**src/rtl/draw_bounding_box_pkg.sv**
```systemverilog
// Shared image package: image geometry, bus widths, the box-drawer FSM
// encoding and a coordinate validity helper.
package draw_bounding_box_pkg;

  localparam int unsigned ImgXsz    = 6;   // x coordinate width
  localparam int unsigned ImgYsz    = 6;   // y coordinate width
  localparam int unsigned ImgAddrsz = 12;  // image RAM address width
  localparam int unsigned ImgColsz  = 3;   // pixel colour width
  localparam int unsigned ImgXRes   = 60;  // image width in pixels
  localparam int unsigned ImgYRes   = 60;  // image height in pixels

  typedef enum logic [2:0] {
    StIdle,
    StDrawTop,
    StDrawBottom,
    StDrawLeft,
    StDrawRight,
    StFinish
  } state_e;

  // A box is rejected when its edges are swapped or it leaves the image.
  function automatic logic box_invalid(input int unsigned top,
                                       input int unsigned bottom,
                                       input int unsigned left,
                                       input int unsigned right,
                                       input int unsigned x_res,
                                       input int unsigned y_res);
    return (top > bottom) || (left > right) || (right >= x_res) || (bottom >= y_res);
  endfunction

endpackage

```
**src/rtl/draw_bounding_box_if.sv**
```systemverilog
// Request/write bus of the bounding-box drawer.
//   master: start, mostTop/mostBottom/mostLeft/mostRight, colour (requester side)
//   slave : wr_addr, wr_data, wr_en, busy, done, err (drawer side)
interface draw_bounding_box_if import draw_bounding_box_pkg::*; #(
  parameter int unsigned XSZ    = ImgXsz,
  parameter int unsigned YSZ    = ImgYsz,
  parameter int unsigned ADDRSZ = ImgAddrsz,
  parameter int unsigned COLSZ  = ImgColsz
);

  logic              start;
  logic [YSZ-1:0]    mostTop;
  logic [YSZ-1:0]    mostBottom;
  logic [XSZ-1:0]    mostLeft;
  logic [XSZ-1:0]    mostRight;
  logic [COLSZ-1:0]  colour;
  logic [ADDRSZ-1:0] wr_addr;
  logic [COLSZ-1:0]  wr_data;
  logic              wr_en;
  logic              busy;
  logic              done;
  logic              err;

  modport master (
    output start, mostTop, mostBottom, mostLeft, mostRight, colour,
    input  wr_addr, wr_data, wr_en, busy, done, err
  );

  modport slave (
    input  start, mostTop, mostBottom, mostLeft, mostRight, colour,
    output wr_addr, wr_data, wr_en, busy, done, err
  );

endinterface

```
**src/rtl/draw_bounding_box_address_translator.sv**
```systemverilog
// Address translator: maps pixel (x, y) to the linear image RAM address
// y * X_RES + x, computed unsigned at ADDRSZ bits.
//   x_i    : pixel column
//   y_i    : pixel row
//   addr_o : linear RAM address
module draw_bounding_box_address_translator #(
  parameter int unsigned XSZ    = 6,
  parameter int unsigned YSZ    = 6,
  parameter int unsigned ADDRSZ = 12,
  parameter int unsigned X_RES  = 60
) (
  input  logic [XSZ-1:0]    x_i,
  input  logic [YSZ-1:0]    y_i,
  output logic [ADDRSZ-1:0] addr_o
);

  localparam logic [ADDRSZ-1:0] XResA = ADDRSZ'(X_RES);

  always_comb begin
    addr_o = ADDRSZ'(y_i) * XResA + ADDRSZ'(x_i);
  end

endmodule

```
**src/rtl/draw_bounding_box.sv**
```systemverilog
// Bounding-box drawer: on start, writes the outline of an inclusive box into
// the image RAM one pixel per cycle (top row, bottom row, left column, right
// column), each pixel exactly once, then pulses done (with err on a bad box).
//   clk    : clock, rising edge
//   resetn : synchronous active-low reset
//   bus    : request inputs and RAM write / status outputs (slave modport)
module draw_bounding_box import draw_bounding_box_pkg::*; #(
  parameter int unsigned XSZ    = ImgXsz,
  parameter int unsigned YSZ    = ImgYsz,
  parameter int unsigned ADDRSZ = ImgAddrsz,
  parameter int unsigned COLSZ  = ImgColsz,
  parameter int unsigned X_RES  = ImgXRes,
  parameter int unsigned Y_RES  = ImgYRes
) (
  input logic                clk,
  input logic                resetn,
  draw_bounding_box_if.slave bus
);

  state_e           state_q;
  logic [YSZ-1:0]   top_q, bot_q, y_q;
  logic [XSZ-1:0]   left_q, right_q, x_q;
  logic [COLSZ-1:0] wr_data_q;
  logic             wr_en_q, busy_q, done_q, err_q;

  logic start_invalid;
  logic x_last;       // current row write is the last one of the row
  logic y_last;       // current column write is the last interior row
  logic tall;         // box has interior rows (height > 2)

  always_comb begin
    start_invalid = box_invalid(32'(bus.mostTop), 32'(bus.mostBottom),
                                32'(bus.mostLeft), 32'(bus.mostRight), X_RES, Y_RES);
    x_last        = (x_q == right_q);
    y_last        = (y_q == bot_q - YSZ'(1));
    tall          = ((bot_q - top_q) >= YSZ'(2));
  end

  always_ff @(posedge clk) begin
    if (!resetn) begin
      state_q   <= StIdle;
      top_q     <= '0;
      bot_q     <= '0;
      left_q    <= '0;
      right_q   <= '0;
      x_q       <= '0;
      y_q       <= '0;
      wr_data_q <= '0;
      wr_en_q   <= 1'b0;
      busy_q    <= 1'b0;
      done_q    <= 1'b0;
      err_q     <= 1'b0;
    end else begin
      unique case (state_q)
        StIdle: begin
          wr_en_q <= 1'b0;
          done_q  <= 1'b0;
          err_q   <= 1'b0;
          busy_q  <= 1'b0;
          if (bus.start) begin
            top_q   <= bus.mostTop;
            bot_q   <= bus.mostBottom;
            left_q  <= bus.mostLeft;
            right_q <= bus.mostRight;
            busy_q  <= 1'b1;
            if (start_invalid) begin
              // Pixel position and data are left untouched so they keep
              // holding the last written values.
              state_q <= StFinish;
              done_q  <= 1'b1;
              err_q   <= 1'b1;
            end else begin
              state_q   <= StDrawTop;
              x_q       <= bus.mostLeft;
              y_q       <= bus.mostTop;
              wr_data_q <= bus.colour;
              wr_en_q   <= 1'b1;
            end
          end
        end

        StDrawTop: begin
          if (!x_last) begin
            x_q <= x_q + XSZ'(1);
          end else if (top_q != bot_q) begin
            state_q <= StDrawBottom;
            x_q     <= left_q;
            y_q     <= bot_q;
          end else begin
            state_q <= StFinish;
            wr_en_q <= 1'b0;
            done_q  <= 1'b1;
          end
        end

        StDrawBottom: begin
          if (!x_last) begin
            x_q <= x_q + XSZ'(1);
          end else if (tall) begin
            state_q <= StDrawLeft;
            x_q     <= left_q;
            y_q     <= top_q + YSZ'(1);
          end else begin
            state_q <= StFinish;
            wr_en_q <= 1'b0;
            done_q  <= 1'b1;
          end
        end

        StDrawLeft: begin
          if (!y_last) begin
            y_q <= y_q + YSZ'(1);
          end else if (left_q != right_q) begin
            // A one-pixel-wide box has its right column already drawn.
            state_q <= StDrawRight;
            x_q     <= right_q;
            y_q     <= top_q + YSZ'(1);
          end else begin
            state_q <= StFinish;
            wr_en_q <= 1'b0;
            done_q  <= 1'b1;
          end
        end

        StDrawRight: begin
          if (!y_last) begin
            y_q <= y_q + YSZ'(1);
          end else begin
            state_q <= StFinish;
            wr_en_q <= 1'b0;
            done_q  <= 1'b1;
          end
        end

        StFinish: begin
          state_q <= StIdle;
          wr_en_q <= 1'b0;
          done_q  <= 1'b0;
          err_q   <= 1'b0;
          busy_q  <= 1'b0;
        end

        default: begin
          state_q <= StIdle;
          wr_en_q <= 1'b0;
          done_q  <= 1'b0;
          err_q   <= 1'b0;
          busy_q  <= 1'b0;
        end
      endcase
    end
  end

  draw_bounding_box_address_translator #(
    .XSZ    (XSZ),
    .YSZ    (YSZ),
    .ADDRSZ (ADDRSZ),
    .X_RES  (X_RES)
  ) u_addr (
    .x_i    (x_q),
    .y_i    (y_q),
    .addr_o (bus.wr_addr)
  );

  assign bus.wr_data = wr_data_q;
  assign bus.wr_en   = wr_en_q;
  assign bus.busy    = busy_q;
  assign bus.done    = done_q;
  assign bus.err     = err_q;

endmodule

```
**src/flat_wrapper.sv**
```systemverilog
// flat-port wrapper written by rule: the top's interface ports become plain ports
module draw_bounding_box_flat import draw_bounding_box_pkg::*;
#(
  parameter int unsigned XSZ    = ImgXsz,
  parameter int unsigned YSZ    = ImgYsz,
  parameter int unsigned ADDRSZ = ImgAddrsz,
  parameter int unsigned COLSZ  = ImgColsz,
  parameter int unsigned X_RES  = ImgXRes,
  parameter int unsigned Y_RES  = ImgYRes
)
  (clk, resetn, bus_start, bus_mostTop, bus_mostBottom, bus_mostLeft, bus_mostRight, bus_colour, bus_wr_addr, bus_wr_data, bus_wr_en, bus_busy, bus_done, bus_err);
  draw_bounding_box_if #(.XSZ(XSZ), .YSZ(YSZ), .ADDRSZ(ADDRSZ), .COLSZ(COLSZ)) bus_i ();
  input logic clk;
  input logic resetn;
  input wire logic [$bits(bus_i.start)-1:0] bus_start;
  input wire logic [$bits(bus_i.mostTop)-1:0] bus_mostTop;
  input wire logic [$bits(bus_i.mostBottom)-1:0] bus_mostBottom;
  input wire logic [$bits(bus_i.mostLeft)-1:0] bus_mostLeft;
  input wire logic [$bits(bus_i.mostRight)-1:0] bus_mostRight;
  input wire logic [$bits(bus_i.colour)-1:0] bus_colour;
  output wire logic [$bits(bus_i.wr_addr)-1:0] bus_wr_addr;
  output wire logic [$bits(bus_i.wr_data)-1:0] bus_wr_data;
  output wire logic [$bits(bus_i.wr_en)-1:0] bus_wr_en;
  output wire logic [$bits(bus_i.busy)-1:0] bus_busy;
  output wire logic [$bits(bus_i.done)-1:0] bus_done;
  output wire logic [$bits(bus_i.err)-1:0] bus_err;
  assign bus_i.start = bus_start;
  assign bus_i.mostTop = bus_mostTop;
  assign bus_i.mostBottom = bus_mostBottom;
  assign bus_i.mostLeft = bus_mostLeft;
  assign bus_i.mostRight = bus_mostRight;
  assign bus_i.colour = bus_colour;
  assign bus_wr_addr = bus_i.wr_addr;
  assign bus_wr_data = bus_i.wr_data;
  assign bus_wr_en = bus_i.wr_en;
  assign bus_busy = bus_i.busy;
  assign bus_done = bus_i.done;
  assign bus_err = bus_i.err;
  draw_bounding_box #(.XSZ(XSZ), .YSZ(YSZ), .ADDRSZ(ADDRSZ), .COLSZ(COLSZ), .X_RES(X_RES), .Y_RES(Y_RES)) u_core (.clk(clk), .resetn(resetn), .bus(bus_i));
endmodule
```
**config.mk**
```make
export PLATFORM = ihp-sg13g2
export DESIGN_NAME = draw_bounding_box_flat
export DESIGN_NICKNAME = d
export VERILOG_FILES = /design/src/rtl/draw_bounding_box_pkg.sv /design/src/rtl/draw_bounding_box_if.sv /design/src/rtl/draw_bounding_box_address_translator.sv /design/src/rtl/draw_bounding_box.sv /design/src/flat_wrapper.sv
export SDC_FILE = /design/constraint.sdc
export NUM_CORES = 1
export LEC_CHECK = 0
export BUFFER_PORTS_ARGS = -buffer_cell sg13g2_buf_2
export CORE_MARGIN = 18
export CORE_UTILIZATION = 30
export CTS_CLUSTER_DIAMETER = 200
export DETAILED_ROUTE_END_ITERATION = 8
export HOLD_SLACK_MARGIN = 0.06
export PLACE_DENSITY = 0.48
export RECOVER_POWER = 100
export SLEW_MARGIN = 10
export SYNTH_ARGS = -nofsm -noshare
export SYNTH_HDL_FRONTEND = slang
export SYNTH_SLANG_ARGS = --single-unit
```
**constraint.sdc**
```tcl
create_clock -name clk -period 5.2 [get_ports clk]
set_input_delay 1.3 -clock clk [delete_from_list [all_inputs] [get_ports clk]]
set_output_delay 1.3 -clock clk [all_outputs]
set_load 0.03 [all_outputs]
```
==> flow_metrics.tcl <==
set metrics [dict create \
    tap-cell-count 0 \
    grt_max_degree 9 \
    p_seq_share_pct 33.9 \
    vias 4107 \
    io_pins 49 \
    grt_antenna_before_repair 0 \
    place.gp.congestion 0.4921 \
    fmax_mhz 311.2 \
    ctsResizeCount 0 \
    r2r-start "u_core.y_q[0]" \
    final-hold-violation-count 0 \
    clockBufferDepth 2 \
    cts_setup_buffers 0 \
    ys_ff_latch 46 \
    hpwlAfterDp_mm 14.15 \
    coreArea_sq_um 24550 \
    tightest_slew_ns 0.4689 \
    start_util_pct 30.83 \
    fillers 1704 \
    cts_hold_buf 0 \
    synth_cells 585 \
    netlist.area_leader.share_pct 29.78 \
    routed_wl_mm 17.29 \
    avgRoutedWirePerCell_um 25.50 \
    final_common_cell "nand2_1" \
    syn_area_per_cell_sq_um 12.94 \
    dpl_cell_area_sq_um 8052 \
    antenna_cells 0 \
    synth_area_sq_um 7568 \
    layout_common_cells "nand2_1 (65), buf_1 (64), a21oi_1 (58)" \
    critPathKind "register to primary output" \
    grt_overflow 0 \
    clock_sinks 46 \
    cp_max_fo 7 \
    hold_depth 2 \
    die_area_sq_um 37960 \
    dr_wl_metal4_um 428 \
    hold_start "u_core.bus.done" \
    clk_latency_ns 0.18 \
    finClkSkew_ns 0.006386 \
    tns_ns 0 \
    crit_path_end_kind "primary output" \
    crit_buf_inv 3 \
    design_area_sq_um 8234 \
    r2r_end "u_core.x_q[2]" \
    cts_inserted_buffers 9 \
    yosys_warnings 1 \
    p_leak_nw 1031 \
    cpPeakStageDelay_ns 0.27 \
    io_buffer_count 48 \
    cts_tree "built" \
    internal_power_w 0.001163 \
    synth_cell_types 34 \
    hold_class "register to register" \
    clkTransAtPathRegs_ns 0.03 \
    netSwitchingPower_w 0.0009002 \
    reg2reg_depth 11 \
    rsz0062_at_grt "no" \
    drv_fanout 0 \
    fp.dieW_um 194.8 \
    p_per_area_nw_per_um2 250.7 \
    drive_gt1_share_pct 6.047 \
    track_usage_pct 6.050 \
    cp_top_family "compound AO/OA/AOI/OAI gates" \
    critPathLaunch "u_core.y_q[1]" \
    dr.pass1.iters 4 \
    postRouteAntennaNets 0 \
    swShare_pct 43.60 \
    power.clock.fraction_pct 11.0 \
    drt_iter0_drc 265 \
    yosys.area.top_type "dfrbpq_1" \
    hold_end "u_core.bus.done" \
    p_comb_share_pct 55.1 \
    remaining_drc_errors 0 \
    nets 708 \
    synthToLayoutAreaGrowth_pct 8.799 \
    startpoint_type "register" \
    arrival_ns 1.91 \
    synthTopCellsByArea "dfrbpq_1 (30%), a21oi_1 (7.0%), o21ai_1 (6.4%)" \
    ys_seq_area_share_pct 29.78 \
    htreeDepth 3 \
    min_period_over_period_pct 61.80 \
    path_cells "buf_1 -> inv_1 -> a21oi_1 -> nor3_1 -> o21ai_1 -> a21o_1 -> a221oi_1 -> a21oi_1 -> xnor2_1 -> buf_1" \
    cts-root-buf "buf_8" \
    report.final.setup_viol 0 \
    grt_pass1_vias 4213 \
    metal3_length_mm 7.997 \
    r2r_slack_ns 2.80 \
    cp.required_ns 3.90 \
    crit_slowest_cell "dfrbpq_1" \
    peakVddDrop_v 0.003876 \
    slew_violations 0 \
    max_cap_viol_count 0 \
    outcome "completed" \
    slew_headroom_pct 81.30 \
    grt_pass1_wl_mm 27.36 \
    viasPerCell 6.058 \
    dieHeight_um 194.8 \
    finalCriticalPeriod_ns 3.214 \
    metal2Wirelength_mm 8.862 \
    row_count 41 \
]
==> logic make-up after synthesis <==
logic type / Yosys count / share of synthesized area (%)
other: 1 / 0.09591
flip-flops: 46 / 29.78
AND/OR/NAND/NOR: 247 / 28.08
XOR/XNOR: 45 / 8.632
multiplexers: 14 / 3.357
AO/OA/AOI/OAI: 153 / 20.47
buffers and inverters: 79 / 9.591
==> area by class of cell <==
class                   count  area [sq um]  share of cell area (%)
clock buffers               9         212.3                   2.578
inverters                  26         143.3                   1.741
flip-flops and latches     46          2253                   27.37
tie cells                  46         333.8                   4.055
clock inverters             2         10.89                  0.1322
repair buffers             90         700.4                   8.506
multi-input cells         459          4580                   55.62
==> state kept, by name, summed over array words and instances (netlist names) <==
| register | cells |
|---|---|
| u_core.bot_q | 6 |
| u_core.left_q | 6 |
| u_core.right_q | 6 |
| u_core.top_q | 6 |
| u_core.x_q | 6 |
| u_core.y_q | 6 |
| u_core.bus.wr_data | 3 |
| u_core.state_q | 3 |
| u_core.bus.busy | 1 |
| u_core.bus.done | 1 |
| u_core.bus.err | 1 |
| u_core.bus.wr_en | 1 |
==> layer usage <==
layer / vias up / part of all wire, % / track usage, %
Metal3: 86 / 46 / 9.878
Metal5: - / 0 / 0
Metal2: 1834 / 51 / 14.88
Metal1: 2187 / - / -
Metal4: 0 / 2.5 / 0
==> power by group through the flow <==
stage                     Clock, W  Sequential, W  Combinational (W)
after detailed placement         0       0.000707            0.00117
final                     0.000226       0.000700            0.00114
after global placement           0       0.000705            0.00116
after floorplan                  0       0.000651           0.000964
after global routing      0.000246       0.000713            0.00127
after CTS                 0.000232       0.000702            0.00118
==> synth_stat cells, drive strengths merged <==
library cell  number
nand2             68
a21oi             58
buf               53
o21ai             53
nor2              51
dfrbpq            46
nand3             40
inv               26
xnor2             25
nor2b             20
xor2              20
a221oi            17
nand2b            16
mux2              14
nand4             14
a21o              13
a22oi             12
and2               9
nor3               9
nor4               6
or2                6
or4                4
nand3b             2
or3                2
tiehi              1
==> tightest hold or removal path: cells and delay by family (launching register included) <==
| kind | cells | cell delay, ns |
|---|---|---|
| buffers and inverters | 1 | 0.03 |
| flip-flops | 1 | 0.17 |
| AO/OA/AOI/OAI | 1 | 0.05 |
==> worst max-delay path by stage <==
stage,depth (start not counted),end
3_5_place_dp,10,u_core.y_q[0]
5_1_grt,9,bus_wr_addr[10]
2_1_floorplan,9,bus_wr_addr[10]
3_3_place_gp,9,bus_wr_addr[10]
6_report,10,bus_wr_addr[7]
4_1_cts,9,bus_wr_addr[10]
==> through the flow <==
| stage | total power (W) | hold slack [ns] | std cells | setup slack, ns | util (%) |
|---|---|---|---|---|---|
| 2_1_floorplan | 0.001615 | 0.2971 | 630 | 2.449 | - |
| 3_5_place_dp | 0.001880 | 0.2905 | 667 | 2.170 | 32.80 |
| 5_1_grt | 0.002232 | 0.3223 | 678 | 1.807 | 33.54 |
| 3_3_place_gp | 0.001865 | 0.2822 | 667 | 2.214 | 32.80 |
| 6_report | 0.002065 | 0.2949 | 678 | 1.986 | 33.54 |
| 4_1_cts | 0.002110 | 0.2986 | 678 | 1.979 | 33.71 |
Power figures use the tool's default switching activity.
